--- src/rtl/truth_table_sweeper_pkg.sv ---
// sweep_pkg: shared types and constants for the truth-table sweeper.
//   state_t     : FSM encoding (IDLE/APPLY/SAMPLE/DONE)
//   MAX_VARS_DEF: default maximum number of input variables
//   SETTLE_W    : width of the settle down-counter (SETTLE up to 15)
//   nvars_legal : range check for a requested variable count
package sweep_pkg;

    localparam int MAX_VARS_DEF = 4;
    localparam int SETTLE_W     = 4;

    typedef enum logic [1:0] {
        IDLE   = 2'd0,
        APPLY  = 2'd1,
        SAMPLE = 2'd2,
        DONE   = 2'd3
    } state_t;

    function automatic logic nvars_legal(input logic [2:0] n, input int max_vars);
        return (n != 3'd0) && (int'({1'b0, n}) <= max_vars);
    endfunction

endpackage

--- src/rtl/truth_table_sweeper_if.sv ---
// truth_table_sweeper_if: control and result bus of the sweeper.
//   master: controller side (drives start/nvars and the SOP/POS outputs
//           of the functions under test, observes vec_out and results)
//   slave : the sweeper itself
interface truth_table_sweeper_if
    import sweep_pkg::*;
#(
    parameter int MAX_VARS = MAX_VARS_DEF
) ();
    logic                       start;
    logic [2:0]                 nvars;
    logic [MAX_VARS-1:0]        vec_out;
    logic                       sop_in;
    logic                       pos_in;
    logic                       busy;
    logic                       done;
    logic                       cfg_err;
    logic [(1<<MAX_VARS)-1:0]   minterms;
    logic [MAX_VARS:0]          mismatch_cnt;
    logic                       mismatch_flag;
    logic [MAX_VARS-1:0]        first_mis;

    modport master (
        output start, nvars, sop_in, pos_in,
        input  vec_out, busy, done, cfg_err, minterms, mismatch_cnt,
               mismatch_flag, first_mis
    );

    modport slave (
        input  start, nvars, sop_in, pos_in,
        output vec_out, busy, done, cfg_err, minterms, mismatch_cnt,
               mismatch_flag, first_mis
    );
endinterface

--- src/rtl/truth_table_sweeper_index_counter.sv ---
// sweep_index_counter: vector index plus per-vector settle down-counter.
//   clk, rst_n  : clock, async active-low reset
//   load_i      : start of sweep - index to 0, settle reloaded
//   step_i      : advance to next vector - index+1, settle reloaded
//   clr_i       : end of sweep - index and settle back to 0
//   nvars_i     : latched variable count (for the last-index compare)
//   index_o     : current vector index
//   settle_tc_o : settle counter expired (APPLY may move on)
//   last_o      : index is 2**nvars-1
module sweep_index_counter
    import sweep_pkg::*;
#(
    parameter int MAX_VARS = MAX_VARS_DEF,
    parameter int SETTLE   = 1
) (
    input  logic                clk,
    input  logic                rst_n,
    input  logic                load_i,
    input  logic                step_i,
    input  logic                clr_i,
    input  logic [2:0]          nvars_i,
    output logic [MAX_VARS-1:0] index_o,
    output logic                settle_tc_o,
    output logic                last_o
);
    // Reload with SETTLE-1 so APPLY lasts exactly SETTLE cycles, counting
    // the cycle in which the counter reads zero.
    localparam logic [SETTLE_W-1:0] SETTLE_LD = SETTLE_W'(SETTLE - 1);

    logic [MAX_VARS-1:0] index_q, index_d;
    logic [SETTLE_W-1:0] settle_q, settle_d;
    logic [MAX_VARS:0]   top_idx;

    always_comb begin
        index_d  = index_q;
        settle_d = settle_q;
        if (clr_i) begin
            index_d  = '0;
            settle_d = '0;
        end else if (load_i) begin
            index_d  = '0;
            settle_d = SETTLE_LD;
        end else if (step_i) begin
            index_d  = index_q + 1'b1;
            settle_d = SETTLE_LD;
        end else if (settle_q != '0) begin
            settle_d = settle_q - 1'b1;
        end
    end

    always_ff @(posedge clk or negedge rst_n) begin
        if (!rst_n) begin
            index_q  <= '0;
            settle_q <= '0;
        end else begin
            index_q  <= index_d;
            settle_q <= settle_d;
        end
    end

    assign top_idx     = (MAX_VARS+1)'((1 << nvars_i) - 1);
    assign last_o      = ({1'b0, index_q} == top_idx);
    assign settle_tc_o = (settle_q == '0);
    assign index_o     = index_q;

endmodule

--- src/rtl/truth_table_sweeper.sv ---
// truth_table_sweeper: walks every input vector of an nvars-input function,
// feeds it to SOP and POS implementations, records the SOP minterm mask and
// counts SOP/POS disagreements.
//   clk, rst_n : clock, async active-low reset (aborts a sweep, no done)
//   bus        : truth_table_sweeper_if.slave (start/nvars/sop_in/pos_in in;
//                vec_out/busy/done/cfg_err/minterms/mismatch_* out)
// Build option: SWEEP_STOP_ON_MISMATCH_EN ends the sweep at the first
// mismatching vector instead of completing it.
module truth_table_sweeper
    import sweep_pkg::*;
#(
    parameter int MAX_VARS = MAX_VARS_DEF,
    parameter int SETTLE   = 1
) (
    input  logic                    clk,
    input  logic                    rst_n,
    truth_table_sweeper_if.slave    bus
);
    state_t                     state_q;
    logic [2:0]                 nvars_q;
    logic [MAX_VARS-1:0]        vec_q;
    logic                       busy_q, done_q, cfg_err_q;
    logic [(1<<MAX_VARS)-1:0]   minterms_q;
    logic [MAX_VARS:0]          mis_cnt_q;
    logic                       mis_flag_q;
    logic [MAX_VARS-1:0]        first_mis_q;

    logic [MAX_VARS-1:0]        index;
    logic                       settle_tc, last, mis, start_ok, end_sweep;
    logic                       cnt_load, cnt_step, cnt_clr;

    assign start_ok = nvars_legal(bus.nvars, MAX_VARS);
    assign mis      = bus.sop_in ^ bus.pos_in;

`ifdef SWEEP_STOP_ON_MISMATCH_EN
    assign end_sweep = last | mis;
`else
    assign end_sweep = last;
`endif

    assign cnt_load = (state_q == IDLE) && bus.start && start_ok;
    assign cnt_step = (state_q == SAMPLE) && !end_sweep;
    assign cnt_clr  = (state_q == SAMPLE) && end_sweep;

    sweep_index_counter #(
        .MAX_VARS (MAX_VARS),
        .SETTLE   (SETTLE)
    ) u_cnt (
        .clk         (clk),
        .rst_n       (rst_n),
        .load_i      (cnt_load),
        .step_i      (cnt_step),
        .clr_i       (cnt_clr),
        .nvars_i     (nvars_q),
        .index_o     (index),
        .settle_tc_o (settle_tc),
        .last_o      (last)
    );

    always_ff @(posedge clk or negedge rst_n) begin
        if (!rst_n) begin
            state_q     <= IDLE;
            nvars_q     <= '0;
            vec_q       <= '0;
            busy_q      <= 1'b0;
            done_q      <= 1'b0;
            cfg_err_q   <= 1'b0;
            minterms_q  <= '0;
            mis_cnt_q   <= '0;
            mis_flag_q  <= 1'b0;
            first_mis_q <= '0;
        end else begin
            done_q    <= 1'b0;
            cfg_err_q <= 1'b0;
            case (state_q)
                IDLE: begin
                    if (bus.start) begin
                        if (start_ok) begin
                            nvars_q     <= bus.nvars;
                            vec_q       <= '0;
                            busy_q      <= 1'b1;
                            minterms_q  <= '0;
                            mis_cnt_q   <= '0;
                            mis_flag_q  <= 1'b0;
                            first_mis_q <= '0;
                            state_q     <= APPLY;
                        end else begin
                            cfg_err_q <= 1'b1;
                        end
                    end
                end
                APPLY: begin
                    if (settle_tc) state_q <= SAMPLE;
                end
                SAMPLE: begin
                    minterms_q[index] <= bus.sop_in;
                    if (mis) begin
                        mis_cnt_q <= mis_cnt_q + 1'b1;
                        if (!mis_flag_q) begin
                            mis_flag_q  <= 1'b1;
                            first_mis_q <= index;
                        end
                    end
                    if (end_sweep) begin
                        vec_q   <= '0;
                        done_q  <= 1'b1;
                        state_q <= DONE;
                    end else begin
                        vec_q   <= index + 1'b1;
                        state_q <= APPLY;
                    end
                end
                DONE: begin
                    busy_q  <= 1'b0;
                    state_q <= IDLE;
                end
                default: state_q <= IDLE;
            endcase
        end
    end

    assign bus.vec_out       = vec_q;
    assign bus.busy          = busy_q;
    assign bus.done          = done_q;
    assign bus.cfg_err       = cfg_err_q;
    assign bus.minterms      = minterms_q;
    assign bus.mismatch_cnt  = mis_cnt_q;
    assign bus.mismatch_flag = mis_flag_q;
    assign bus.first_mis     = first_mis_q;

endmodule
--- src/flat_wrapper.sv ---
// flat-port wrapper written by rule: the top's interface ports become plain ports
module truth_table_sweeper_flat import sweep_pkg::*;
#(
    parameter int MAX_VARS = MAX_VARS_DEF,
    parameter int SETTLE   = 1
)
  (clk, rst_n, bus_start, bus_nvars, bus_sop_in, bus_pos_in, bus_vec_out, bus_busy, bus_done, bus_cfg_err, bus_minterms, bus_mismatch_cnt, bus_mismatch_flag, bus_first_mis);
  truth_table_sweeper_if #(.MAX_VARS(MAX_VARS)) bus_i ();
  input  logic clk;
  input  logic rst_n;
  input wire logic [$bits(bus_i.start)-1:0] bus_start;
  input wire logic [$bits(bus_i.nvars)-1:0] bus_nvars;
  input wire logic [$bits(bus_i.sop_in)-1:0] bus_sop_in;
  input wire logic [$bits(bus_i.pos_in)-1:0] bus_pos_in;
  output wire logic [$bits(bus_i.vec_out)-1:0] bus_vec_out;
  output wire logic [$bits(bus_i.busy)-1:0] bus_busy;
  output wire logic [$bits(bus_i.done)-1:0] bus_done;
  output wire logic [$bits(bus_i.cfg_err)-1:0] bus_cfg_err;
  output wire logic [$bits(bus_i.minterms)-1:0] bus_minterms;
  output wire logic [$bits(bus_i.mismatch_cnt)-1:0] bus_mismatch_cnt;
  output wire logic [$bits(bus_i.mismatch_flag)-1:0] bus_mismatch_flag;
  output wire logic [$bits(bus_i.first_mis)-1:0] bus_first_mis;
  assign bus_i.start = bus_start;
  assign bus_i.nvars = bus_nvars;
  assign bus_i.sop_in = bus_sop_in;
  assign bus_i.pos_in = bus_pos_in;
  assign bus_vec_out = bus_i.vec_out;
  assign bus_busy = bus_i.busy;
  assign bus_done = bus_i.done;
  assign bus_cfg_err = bus_i.cfg_err;
  assign bus_minterms = bus_i.minterms;
  assign bus_mismatch_cnt = bus_i.mismatch_cnt;
  assign bus_mismatch_flag = bus_i.mismatch_flag;
  assign bus_first_mis = bus_i.first_mis;
  truth_table_sweeper #(.MAX_VARS(MAX_VARS), .SETTLE(SETTLE)) u_core (.clk(clk), .rst_n(rst_n), .bus(bus_i));
endmodule
--- config.mk ---
export PLATFORM = asap7
export DESIGN_NAME = truth_table_sweeper_flat
export DESIGN_NICKNAME = d
export VERILOG_FILES = /design/src/rtl/truth_table_sweeper_pkg.sv /design/src/rtl/truth_table_sweeper_if.sv /design/src/rtl/truth_table_sweeper_index_counter.sv /design/src/rtl/truth_table_sweeper.sv /design/src/flat_wrapper.sv
export SDC_FILE = /design/constraint.sdc
export NUM_CORES = 1
export LEC_CHECK = 0
export ABC_AREA = 1
export BUFFER_PORTS_ARGS = -buffer_cell BUFx3_ASAP7_75t_R
export CORE_MARGIN = 1
export CORE_UTILIZATION = 45
export CORNER = TC
export CTS_BUF_LIST = BUFx4_ASAP7_75t_R
export DETAILED_ROUTE_END_ITERATION = 7
export HOLD_SLACK_MARGIN = 5.0
export PLACE_DENSITY = 0.7
export SLEW_MARGIN = 15
export SYNTH_ARGS = -nofsm -noshare
export SYNTH_HDL_FRONTEND = slang
export SYNTH_SLANG_ARGS = --single-unit
--- constraint.sdc ---
# times in ps, capacitances in fF
create_clock -name clk -period 270 [get_ports clk]
set_input_delay 13.5 -clock clk [delete_from_list [all_inputs] [get_ports clk]]
set_output_delay 13.5 -clock clk [all_outputs]
set_load 5 [all_outputs]
# Yosys cells after proc, flatten, opt, wreduce, memory -nomap -nowiden
# Index checks and enable logic that the tools add are counted.
[op_classes] n_lt_le_gt_ge=3 n_eq_ne=9 n_addsub=4 bitwise=1 shift=1 n_reduce_logical=21 mux=41
[ops] operator="two-way mux 4 bit" n=12
[ops] operator="two-way mux 16 bit" n=2
[ops] operator="case mux 16 bit (2 select lines)" n=1
[ops] operator="bitwise mux 16 bit" n=1
[ops] operator="case mux 4 bit (2 select lines)" n=2
[ops] operator="two-way mux 5 bit" n=3
[ops] operator="AND reduction 3 bit" n=4
[ops] operator="two-way mux 1 bit" n=11
[ops] operator="case mux 5 bit (2 select lines)" n=1
[ops] operator="two-way mux 2 bit" n=4
[ops] operator="case mux 2 bit (4 select lines)" n=1
[ops] operator="nonzero test 4 bit" n=2
[ops] operator="logical AND 1 bit" n=6
[ops] operator="inequality test 2 x 1 -> 1 bit (second input constant)" n=3
[ops] operator="nonzero test 3 bit" n=2
[ops] operator="adder 5 x 1 -> 5 bit (second input constant)" n=1
[ops] operator="== test 4 x 5 -> 1 bit" n=1
[ops] operator="< comparator 4 x 5 -> 1 bit (second input constant)" n=1
[ops] operator="AND reduction 5 bit" n=1
[ops] operator="<< shifter 1 x 3 -> 5 bit (first input constant)" n=1
[ops] operator="subtractor 5 x 2 -> 5 bit (second input constant)" n=1
[ops] operator="adder 4 x 1 -> 4 bit (second input constant)" n=1
[ops] operator="demux 1 bit (select 4 bit)" n=1
[ops] operator="== test 2 bit (second input constant)" n=2
[ops] operator="12 further kinds" n=15
[word_totals] elab_cells=92 regBits=46

# Longest topological paths before layout
# Gate-level depths: netlist (run 1).
[logic_depth] ltp_word=8 depth_mapped=8 mapped_depth_nobuf=7

# By module
# From an unflattened synthesis (run 1), not the netlist that was laid out.
[hier_totals] cells_unflattened=316 area_unflattened_um2=42.851
[modules_own_cells] mod="truth_table_sweeper" seq_area_each_um2=14.405 cells_each=256 area_per_inst_um2=34.861 instances=1
[modules_own_cells] mod="sweep_index_counter" seq_area_each_um2=3.033 cells_each=60 area_per_inst_um2=7.990 instances=1

# Least setup slack after synthesis (run 1)
# Ideal clock, no wire load.
[synth_path] path_type="flip-flop to flip-flop" startpoint="register u_core.state_q[0]" endpoint="register u_core.minterms_q[8], in the netlist u_core.bus.minterms[8]" path_slack_ps=13.8 path_stages_with_launch=7 period_less_slack_ps=256.2 arrival_ps=227.8 cell_sequence="DFFASRHQNx1 -> INVx4 -> NOR2x2 -> NAND2x1 -> BUFx3 -> OR3x1 -> OAI21x1"
[synth_via] elab_chain_cells=3 word_cells_on_any_way=7 cone_classes="eq/ne: 3; mux: 1; reduce/logical: 3"
[synth_lines] item="start, declared" line_no="truth_table_sweeper.sv:19" source="state_t state_q;"
[synth_lines] item="start signal, assigned" line_no="truth_table_sweeper.sv:62" source="state_q <= IDLE;"
[synth_lines] item="start signal, assigned" line_no="truth_table_sweeper.sv:86" source="state_q <= APPLY;"
[synth_lines] item="start signal, assigned" line_no="truth_table_sweeper.sv:93" source="if (settle_tc) state_q <= SAMPLE;"
[synth_lines] item="== test 2 bit / logical NOT 2 bit (equally long branches)" line_no="truth_table_sweeper.sv:75" source="case (state_q)"
[synth_lines] item="nonzero test 2 bit (no line), or another cell as far along"
[synth_lines] item="AND reduction 3 bit (no line)"
[synth_lines] item="end signal, assigned by index" line_no="truth_table_sweeper.sv:96" source="minterms_q[index] <= bus.sop_in;"
[synth_lines] item="end, declared" line_no="truth_table_sweeper.sv:23" source="logic [(1<<MAX_VARS)-1:0] minterms_q;"
# Several ways; a longest one is shown, not always the timed one.
# A chain may end at the register's enable or synchronous reset.

# Worst setup path after layout (run 1)
[layout_path] startpoint="register u_core.state_q[1]" endpoint="register u_core.nvars_q[0]"
[layout_via] elab_chain_cells=2
[layout_lines] item="logical NOT 2 bit" line_no="truth_table_sweeper.sv:75"
[layout_lines] item="AND reduction 3 bit (no line)"
[layout_lines] item="end signal, assigned" line_no="truth_table_sweeper.sv:79" source="nvars_q <= bus.nvars;"
[layout_lines] item="end, declared" line_no="truth_table_sweeper.sv:20" source="logic [2:0] nvars_q;"
# Every way passes these cells.

==> flow_summary.toml, run 1 <==
[outcome]
run_status = "finished, final reports clean"

[synthesis]
synthFlopType = "DFFASRHQNx1_ASAP7_75t_R"
synth.largest_area_cell = "DFFASRHQNx1_ASAP7_75t_R"
synth_area_leaders = "DFFASRHQNx1_ASAP7_75t_R, OAI21x1_ASAP7_75t_R, NAND2x1_ASAP7_75t_R"
async_reset_ff_share_pct = 100
yosys_register_bits = 46
synth.distinct_cells = 28
synth_top_cell_area_share_pct = 46.9
yosys_warning_total = 1
list_of_most_frequent_post_synthesis_cells = "INVx1_ASAP7_75t_R, DFFASRHQNx1_ASAP7_75t_R, NAND2x1_ASAP7_75t_R"
synth.cell_area_um2 = 37.2
cell_with_the_most_instances_after_synthesis = "INVx1_ASAP7_75t_R"
synth_sequential_area_ratio_pct = 46.9
syn-mean-instance-area_um2 = 0.137
post_synth_inst_count = 271

[clock_network]
cts.sink_count = 46
cts_buf_count = 5
post-cts-setup-buffers = 0
clk_transition_reported_paths_ps = 26
cts_htree_levels = 2
cts_repair_resize_count = 0
clkLatencyLatePin_ps = 57
cts_max_path_buffers = 2
clock_tree.root_cell = "BUFx4_ASAP7_75t_R"
tritoncts = "done"

[timing]
post-route-min-period_ps = 251
min_period_over_period_pct = 93.0
finalHoldViolations = 0
worst_clock_skew_ps = 3.37
timing.final.max_slew_violations = 0
worst_slew_pin_slew_ps = 201
fmax_mhz = 3980
fin_tns_setup_ps = 0
slew_headroom_pct = 37.0
final-setup-viol-count = 0
setup_slack_ps = 18.9
rsz0062_at_grt = "false"

[die]
io-pin-count = 41
initial_core_util_pct = 46.3
floorplan.die.height_um = 11.1
placementRows = 33
die-width_um = 11.1
die_outline_area_um2 = 123
core_region_area_um2 = 80.4

[min_path]
hold_path_startpoint = "bus_nvars[0]"
worstHoldPathType = "input pin to flip-flop"
min_delay_path_depth = 4
whs_endpoint = "u_core.nvars_q[0]$_DFFE_PN0P_"

[power_and_ir_drop]
peakVddDrop_uv = 4710
power.leakage_nw = 35.3
intPower_uw = 407
power.net_switching_uw = 385
p_sw_share_pct = 48.6
share_clk_of_total_power_pct = 12.9
power_frac_comb_pct = 55.0
pwr-share-seq_pct = 32.1
power.density_nw_per_um2 = 17100

[setup_path]
crit_path_max_fanout = 20
timing.critical_path.required_ps = 311
worst_r2r_startpoint = "u_core.state_q[1]$_DFFE_PN0P_"
critical_path.startpoint_type = "flip-flop"
crit_type = "flip-flop to flip-flop"
timing.reg2reg.setup_slack_ps = 19
data_arrival_time_at_the_worst_slack_endpoint_ps = 292
worst_setup_path_end_kind = "flip-flop"
timing.reg2reg.worst_path_depth = 6
timing.rr.end = "u_core.nvars_q[0]$_DFFE_PN0P_"

[grt]
via_count_of_the_first_global_routing_pass = 2550
grt_usage_pct = 7.48
grt_first_pass_wirelength_um = 1190
grt-ovfl-total = 0
pin_count_of_the_biggest_net_entering_global_routing = 47

[routing]
vias_per_cell = 5.81
post_drt_wl_per_cell_um = 1.56
routed_wl_um = 693
route.antenna.remaining_nets = 0
drt_pass1_iterations = 4
dr.first_iter.drc_count = 54
routed_vias = 2574
post-route-drc-count = 0

[finish]
finish.net_count = 384
stdcell_count = 443
layout-area-overhead-vs-synth_pct = 24.3
nFillCells = 475
drive_above_1_share_pct = 23.9
antenna-diode-count = 0
regArea_um2 = 17.4
multiInputGateArea_um2 = 16.5
postLayoutCoreUtil_pct = 57.5

[placed_design]
dp.cells = 425
portBuffers = 40
detailed_place_hpwl_um = 521
detailedPlace.worstSlack_ps = 20.7
gp_routability_congestion = 0.554

[run]
drv_cap = 0
==> routing by layer <==
| layer | vias up | global-route usage, % | part of all wire (%) | wire [um] |
|---|---|---|---|---|
| M7 | - | 0 | 0 | 0 |
| M5 | 0 | 1.81 | 2.7 | 19 |
| M1 | 1015 | - | - | - |
| M4 | 25 | 2.60 | 8.5 | 59 |
| M6 | 0 | 0 | 0 | 0 |
| M3 | 136 | 15.0 | 50 | 344 |
| M2 | 1398 | 17.1 | 39 | 268 |
==> metrics by stage <==
stage | area [um2] | total power, mW | hold slack (ps)
floorplan | 39.1 | 0.595 | -7.66
CTS | 46.2 | 0.797 | 7.78
detailed placement | 44.8 | 0.694 | 39.1
global route | 46.2 | 0.826 | 8.78
global placement | 44.8 | 0.690 | 38.7
finish | 46.2 | 0.792 | 8.72
==> how the worst max path moves through the flow <==
| stage | start | to | slack, ps |
|---|---|---|---|
| after floorplan | u_core.state_q[0]$_DFFE_PN0P_ | u_core.bus.minterms[8]$_DFFE_PN0P_ | 14 |
| after global placement | u_core.state_q[1]$_DFFE_PN0P_ | u_core.u_cnt.settle_q[3]$_DFFE_PN0P_ | 28 |
| after detailed placement | u_core.state_q[1]$_DFFE_PN0P_ | u_core.u_cnt.settle_q[2]$_DFFE_PN0P_ | 21 |
| after CTS | u_core.state_q[1]$_DFFE_PN0P_ | u_core.u_cnt.settle_q[3]$_DFFE_PN0P_ | 20 |
| after global routing | u_core.state_q[1]$_DFFE_PN0P_ | u_core.u_cnt.settle_q[3]$_DFFE_PN0P_ | 10 |
| final | u_core.state_q[1]$_DFFE_PN0P_ | u_core.nvars_q[0]$_DFFE_PN0P_ | 19 |
==> logic make-up after synthesis <==
logic type	synth area share, %
AOI/OAI and AO/OA	18.1
xor gates and xnor gates	3.02
buffers and inverters	8.63
DFF	46.9
other	0.118
and+or+nand+nor	23.3
==> layout make-up <==
class | instances | share of cell area (%)
well taps | 66 | 4.16
repair buffers | 60 | 11.2
clock inverters | 3 | 0.379
clock buffers | 5 | 1.10
flip-flops and latches | 46 | 37.7
multi-input cells | 163 | 35.7
tie cells | 46 | 4.35
inverters | 54 | 5.43
==> cell usage in the layout (no fill, tap or decap), types with 3 or more instances in the layout <==
cell type,instances
NOR2x2_ASAP7_75t_R,3
INVx1_ASAP7_75t_R,49
XOR2x2_ASAP7_75t_R,5
NOR2x1_ASAP7_75t_R,13
TIEHIx1_ASAP7_75t_R,46
OAI21x1_ASAP7_75t_R,31
BUFx3_ASAP7_75t_R,49
AND3x1_ASAP7_75t_R,13
INVx2_ASAP7_75t_R,6
NAND2x1_ASAP7_75t_R,36
AO21x1_ASAP7_75t_R,22
DFFASRHQNx1_ASAP7_75t_R,46
BUFx4_ASAP7_75t_R,5
AOI21x1_ASAP7_75t_R,8
BUFx2_ASAP7_75t_R,10
AND2x2_ASAP7_75t_R,3
OR3x1_ASAP7_75t_R,19
==> state kept, by name (all words and copies together), names as in the netlist <==
signal	cells
u_core.bus.first_mis	4
u_core.bus.done	1
u_core.state_q	2
u_core.u_cnt.settle_q	4
u_core.u_cnt.index_o	4
u_core.nvars_q	3
u_core.bus.mismatch_flag	1
u_core.bus.minterms	16
u_core.bus.busy	1
u_core.bus.cfg_err	1
u_core.bus.mismatch_cnt	5
u_core.bus.vec_out	4
==> power by group through the flow <==
stage / registers, mW / logic, mW / clock network [mW]
2_1_floorplan: 0.252 / 0.343 / 0
3_3_place_gp: 0.258 / 0.432 / 0
3_5_place_dp: 0.260 / 0.434 / 0
4_1_cts: 0.255 / 0.438 / 0.105
5_1_grt: 0.258 / 0.458 / 0.109
6_report: 0.254 / 0.435 / 0.102
==> worst max-delay path, stage by stage (launching register included) <==
cell and delay, ps:
DFFASRHQNx1_ASAP7_75t_R 85, AND3x4_ASAP7_75t_R 44, INVx2_ASAP7_75t_R 13, NOR2x2_ASAP7_75t_R 20, BUFx6f_ASAP7_75t_R 30, NOR2x1_ASAP7_75t_R 16
AO21x1_ASAP7_75t_R 18
==> repair_timing <==
| action | 4_1_cts | 5_1_grt |
|---|---|---|
| hold endpoints to repair | 50 | 0 |
| endpoints found under the setup margin | 0 | 0 |
| hold buffers | 10 | 0 |
No activity file was read; power rests on OpenSTA's default activity.
==> inputs of run 2 (changes only) <==
Settings changed: ABC_AREA 1 to not set.
==> run 2 against run 1 <==
Net effect: clock power fell by 8%; synthesized cell count fell by 15%; critical path type unchanged; first-iteration DRC count fell by 15%; sequential cell count unchanged; via count fell by 6.4%; combinational power shrank 16%; register-to-register slack worse by 9.7 ps; worst hold slack improved by 0.27 ps; area after synthesis shrank 8.2%; cell count decreased by 10%.
==> flow_summary.toml, run 2 <==
[synthesis]
synth_comb_area_leader = "compound AO/OA/AOI/OAI gates"
async_reset_ff_share_pct = 100
synth-simple-area-share_pct = 13.9
synth_compound_area_share_pct = 21.9
list_of_most_frequent_post_synthesis_cells = "DFFASRHQNx1_ASAP7_75t_R, INVx1_ASAP7_75t_R, AO32x1_ASAP7_75t_R"
synth_top_cell_area_share_pct = 51.1
synth.distinct_cells = 30
synth-xor-area-share_pct = 3.80
yosys.area_share.adder_pct = 0
syn-mean-instance-area_um2 = 0.148
synthFlopType = "DFFASRHQNx1_ASAP7_75t_R"
synth_sequential_area_ratio_pct = 51.1
synth.cell_area_um2 = 34.1
cell_with_the_most_instances_after_synthesis = "DFFASRHQNx1_ASAP7_75t_R"
post_synth_inst_count = 231
yosys_register_bits = 46
synth.largest_area_cell = "DFFASRHQNx1_ASAP7_75t_R"
synth_area_leaders = "DFFASRHQNx1_ASAP7_75t_R, AO32x1_ASAP7_75t_R, AOI21x1_ASAP7_75t_R"
yosys_warning_total = 1

[finish]
final_common_cell = "BUFx3_ASAP7_75t_R"
drive_above_1_share_pct = 32.2
finish.net_count = 344
antenna-diode-count = 0
layout-area-overhead-vs-synth_pct = 25.7
final_cell_mix = "BUFx3_ASAP7_75t_R, DFFASRHQNx1_ASAP7_75t_R, TIEHIx1_ASAP7_75t_R"
nFillCells = 432
largest_register_ffs = 16

[placed_design]
detailed_place_hpwl_um = 474
gp_routability_congestion = 0.525
portBuffers = 40

[timing]
worst_hold_slack_ps = 8.99
min_period_over_period_pct = 96.6
final-setup-viol-count = 0
slew_headroom_pct = 37.2
timing.final.max_slew_violations = 0
fin_tns_setup_ps = 0
finalHoldViolations = 0
worst_clock_skew_ps = 3.11
fmax_mhz = 3830
worst_slew_pin_slew_ps = 201
post-route-min-period_ps = 261
rsz0062_at_grt = "false"

[die]
initial_core_util_pct = 47.2
die-width_um = 10.7
core_region_area_um2 = 72.3
die_outline_area_um2 = 115
io-pin-count = 41
floorplan.die.height_um = 10.7
placementRows = 31

[power_and_ir_drop]
p_total_uw = 706
power.leakage_nw = 32.4
peakVddDrop_uv = 4530
power.density_nw_per_um2 = 16400

[clock_network]
ctsHoldBuffers = 10
cts.sink_count = 46
cts_htree_levels = 2
clkLatencyLatePin_ps = 56
cts_buf_count = 5
cts_max_path_buffers = 2
clk_transition_reported_paths_ps = 24
tritoncts = "done"
post-cts-setup-buffers = 0
cts_repair_resize_count = 0
clock_tree.root_cell = "BUFx4_ASAP7_75t_R"

[routing]
vias_per_cell = 6.07
routed_vias = 2408
route.antenna.remaining_nets = 0
post-route-drc-count = 0
routed_wl_um = 620
dr.first_iter.drc_count = 46
post_drt_wl_per_cell_um = 1.56
drt_pass1_iterations = 4

[setup_path]
timing.critical_path.required_ps = 321
cp_num_buf_inv = 1
crit_type = "flip-flop to flip-flop"
worst_setup_path_end_kind = "flip-flop"
crit_path_cell_trace = "INVx2, AO21x1, AO222x2, OR3x1, OA211x2"
timing.critical_path.slowest_stage_cell = "DFFASRHQNx1_ASAP7_75t_R"
timing.reg2reg.setup_slack_ps = 9
data_arrival_time_at_the_worst_slack_endpoint_ps = 312
timing.critical_path.max_delay_family = "compound AO/OA/AOI/OAI gates"
crit_path_max_fanout = 10
critical_path.startpoint_type = "flip-flop"
slowest_stage_delay_cp_ps = 78

[grt]
grt_first_pass_wirelength_um = 1030
grt-ovfl-total = 0
grt_usage_pct = 6.99
via_count_of_the_first_global_routing_pass = 2358
pin_count_of_the_biggest_net_entering_global_routing = 47

[run]
drv_cap = 0

[min_path]
worstHoldPathType = "input pin to flip-flop"

[outcome]
run_status = "finished, final reports clean"
## run 2: changes by cell type after synthesis, sizes merged, moves of 6 or more
cell	previous run	this run
AOI21	8	17
OR3	19	7
NAND2	37	10
NOR2	16	9
AND2	3	12
INV	54	45
AO21	22	8
OAI21	31	2
AO32	0	19
OA21	1	7
## run 2: worst register-to-register path: stages (launching register included)
cell	delay, ps
DFFASRHQNx1_ASAP7_75t_R	78
INVx2_ASAP7_75t_R	19
AO21x1_ASAP7_75t_R	24
AO222x2_ASAP7_75t_R	38
OR3x1_ASAP7_75t_R	52
OA211x2_ASAP7_75t_R	45
## run 2: final timing paths
path,end,depth (start not counted),startpoint
hold / removal,u_core.nvars_q[0]$_DFFE_PN0P_,4,bus_nvars[0]
setup reg to reg,u_core.u_cnt.index_o[2]$_DFFE_PN0P_,5,u_core.u_cnt.index_o[0]$_DFFE_PN0P_
hold reg to reg,u_core.bus.first_mis[2]$_DFFE_PN0P_,1,u_core.bus.first_mis[2]$_DFFE_PN0P_
min in group asynchronous,u_core.bus.mismatch_cnt[3]$_DFFE_PN0P_,3,rst_n
setup / recovery,u_core.u_cnt.index_o[2]$_DFFE_PN0P_,5,u_core.u_cnt.index_o[0]$_DFFE_PN0P_
max in group asynchronous,u_core.bus.first_mis[3]$_DFFE_PN0P_,3,rst_n
## run 2: power by group
group          switching, mW  internal (mW)
logic                  0.208          0.158
registers             0.0379          0.208
clock network         0.0588         0.0348
## run 2: cell type report
class / instances / area, um2 / share of cell area, %
Sequential cell: 46 / 17.4 / 40.6
Multi-Input combinational cell: 127 / 13.5 / 31.5
Timing Repair Buffer: 65 / 5.54 / 12.9
Inverter: 45 / 2.03 / 4.72
Tie cell: 46 / 2.01 / 4.69
Tap cell: 62 / 1.81 / 4.21
Clock buffer: 5 / 0.510 / 1.19
Clock inverter: 1 / 0.0583 / 0.136
## run 2: through the flow
stage | std cells | utilization, % | area [um2] | worst slack, ps
3_5_place_dp | 381 | 57.6 | 41.6 | 12.8
4_1_cts | 397 | 59.4 | 42.9 | 8.69
2_1_floorplan | 276 | - | 36.1 | 10.2
3_3_place_gp | 381 | 57.6 | 41.6 | 18.2
5_1_grt | 397 | 59.4 | 42.9 | 2.85
6_report | 397 | 59.4 | 42.9 | 9.18
## run 2: per-layer routing
layer / up-vias / GRT usage, % / routed length, um
M5: 0 / 2.21 / 18
M1: 933 / - / -
M7: - / 0 / 0
M3: 146 / 14.0 / 297
M2: 1301 / 15.9 / 245
M4: 28 / 2.09 / 58
M6: 0 / 0 / 0
## run 2: cells by family (layout without fill, tap and decap cells)
logic type | after synthesis | after routing
XOR/XNOR | 8 | 8
other | 1 | 46
buffers and inverters | 57 | 116
flip-flops | 46 | 46
AO/OA/AOI/OAI | 65 | 65
AND/OR/NAND/NOR | 54 | 54
==> inputs of run 3 (changes only) <==
Settings changed: CORE_MARGIN 1 to not set, SETUP_SLACK_MARGIN set to 40.0.
==> run 3 against run 2 <==
Net effect: combinational power grew 24%; cell area grew 7.4%; register-to-register slack gained 11 ps; sequential share of layout area shrank 2.8 points; largest power group unchanged; highest routed layer unchanged.
==> flow_summary.toml, run 3 (synthesis results as in run 2) <==
[outcome]
run_status = "finished, final reports clean"

[routing]
routed_wl_um = 684
post_drt_wl_per_cell_um = 1.62
drt_pass1_iterations = 4
post-route-drc-count = 0
route.antenna.remaining_nets = 0
dr.first_iter.drc_count = 19
vias_per_cell = 6.17
routed_vias = 2598

[timing]
timing.final.max_slew_violations = 0
fin_tns_setup_ps = 0
finalHoldViolations = 0
final-setup-viol-count = 0
rsz0062_at_grt = "true"
worst_slew_pin_slew_ps = 205
post-route-min-period_ps = 250
min_period_over_period_pct = 92.6
worst_clock_skew_ps = 3.55
fmax_mhz = 4000
slew_headroom_pct = 35.8
worst_hold_slack_ps = 9.22

[finish]
regArea_um2 = 17.4
multiInputGateArea_um2 = 14.3
largest_register_ffs = 16
antenna-diode-count = 0
finish.net_count = 366
layout-area-overhead-vs-synth_pct = 35.0
postLayoutCoreUtil_pct = 63.7
nFillCells = 399
final_common_cell = "BUFx3_ASAP7_75t_R"
drive_above_1_share_pct = 39.6
post-route-cell-area_um2 = 46.1
stdcell_count = 421
final_cell_mix = "BUFx3_ASAP7_75t_R, DFFASRHQNx1_ASAP7_75t_R, TIEHIx1_ASAP7_75t_R"

[clock_network]
clkLatencyLatePin_ps = 57
clock_tree.root_cell = "BUFx4_ASAP7_75t_R"
cts_buf_count = 5
cts.sink_count = 46
tritoncts = "done"
cts_max_path_buffers = 2
clk_transition_reported_paths_ps = 25
cts_htree_levels = 2

[die]
placementRows = 31
die_outline_area_um2 = 115
core_region_area_um2 = 72.3
floorplan.die.height_um = 10.7
initial_core_util_pct = 47.2
io-pin-count = 41
die-width_um = 10.7

[grt]
pin_count_of_the_biggest_net_entering_global_routing = 47
grt_first_pass_wirelength_um = 1120
grt_usage_pct = 7.73
via_count_of_the_first_global_routing_pass = 2437
grt-ovfl-total = 0

[min_path]
worstHoldPathType = "input pin to flip-flop"
whs_endpoint = "u_core.nvars_q[0]$_DFFE_PN0P_"
min_delay_path_depth = 4
hold_path_startpoint = "bus_nvars[0]"

[setup_path]
timing.rr.end = "u_core.u_cnt.index_o[3]$_DFFE_PN0P_"
timing.reg2reg.setup_slack_ps = 20
crit_path_max_fanout = 4
worst_r2r_startpoint = "u_core.u_cnt.index_o[0]$_DFFE_PN0P_"
timing.reg2reg.worst_path_depth = 5
critical_path.startpoint_type = "flip-flop"
crit_type = "flip-flop to flip-flop"
worst_setup_path_end_kind = "flip-flop"
data_arrival_time_at_the_worst_slack_endpoint_ps = 291
timing.critical_path.required_ps = 311

[placed_design]
detailed_place_hpwl_um = 465
gp_routability_congestion = 0.525
portBuffers = 40
dp.cells = 379
instance_area_after_placement_um2 = 41.5

[power_and_ir_drop]
peakVddDrop_uv = 4940
power.net_switching_uw = 338
share_clk_of_total_power_pct = 13.1
pwr-share-seq_pct = 30.4
power_frac_comb_pct = 56.5
intPower_uw = 463
power.density_nw_per_um2 = 17400
power.leakage_nw = 37.5
p_sw_share_pct = 42.2

[run]
drv_cap = 0
## run 3: cell types whose count changed in the layout (fill, tap and decap cells not counted), sizes merged
cell / previous run / this run
BUF: 70 / 92
INV: 46 / 47
OR3: 7 / 8
## run 3: stage by stage
step | setup slack (ps) | power (mW)
final | 20.0 | 0.802
after detailed placement | 13.7 | 0.615
after global placement | 15.0 | 0.612
after global routing | 16.5 | 0.829
after CTS | 22.2 | 0.785
after floorplan | 29.5 | 0.538
## run 3: worst max-delay path, cell delays in order, from the launching register on
cell	delay, ps
DFFASRHQNx1_ASAP7_75t_R	76
BUFx3_ASAP7_75t_R	28
OR3x1_ASAP7_75t_R	31
OR3x1_ASAP7_75t_R	39
XNOR2x2_ASAP7_75t_R	33
OA211x2_ASAP7_75t_R	26
## run 3: timing repair
action | CTS | global route
setup endpoints to repair | 35 | 38
cloned | 1 | 0
hold buffers | 9 | 2
setup buffers | 17 | 5
pin swaps | 15 | 15
resized for setup | 15 | 3
hold endpoints to repair | 50 | 1
## run 3: how the worst max path moves through the flow
stage,from,to,slack (ps),cells past startpoint
2_1_floorplan,u_core.nvars_q[2]$_DFFE_PN0P_,u_core.state_q[1]$_DFFE_PN0P_,30,5
3_3_place_gp,u_core.u_cnt.index_o[0]$_DFFE_PN0P_,u_core.u_cnt.index_o[3]$_DFFE_PN0P_,15,5
3_5_place_dp,u_core.u_cnt.index_o[0]$_DFFE_PN0P_,u_core.u_cnt.index_o[3]$_DFFE_PN0P_,14,5
4_1_cts,u_core.u_cnt.index_o[0]$_DFFE_PN0P_,u_core.u_cnt.index_o[3]$_DFFE_PN0P_,22,5
5_1_grt,u_core.u_cnt.index_o[0]$_DFFE_PN0P_,u_core.u_cnt.index_o[3]$_DFFE_PN0P_,16,5
6_report,u_core.u_cnt.index_o[0]$_DFFE_PN0P_,u_core.u_cnt.index_o[3]$_DFFE_PN0P_,20,5
## run 3: cell type report
cell class	count	share of cell area (%)
well taps	62	3.92
multi-input cells	128	31.1
flip-flops and latches	46	37.8
clock buffers	6	1.33
inverters	45	4.49
repair buffers	86	16.7
tie cells	46	4.37
clock inverters	2	0.253
## run 3: layer usage
layer  track usage [%]  wire (um)  up-vias  share of wire, %
M7                   0          0        -                 0
M6                   0          0        0                 0
M5                2.48         20        0               2.9
M4                2.52         75       29                11
M3                15.5        340      171                50
M2                17.3        246     1416                36
M1                   -          -      982                 -
## run 3: power groups by stage
stage	Sequential, mW	Clock, mW	Combinational, mW
floorplan	0.244	0	0.295
global placement	0.251	0	0.361
detailed placement	0.252	0	0.363
CTS	0.244	0.107	0.435
global route	0.246	0.112	0.471
finish	0.243	0.105	0.453
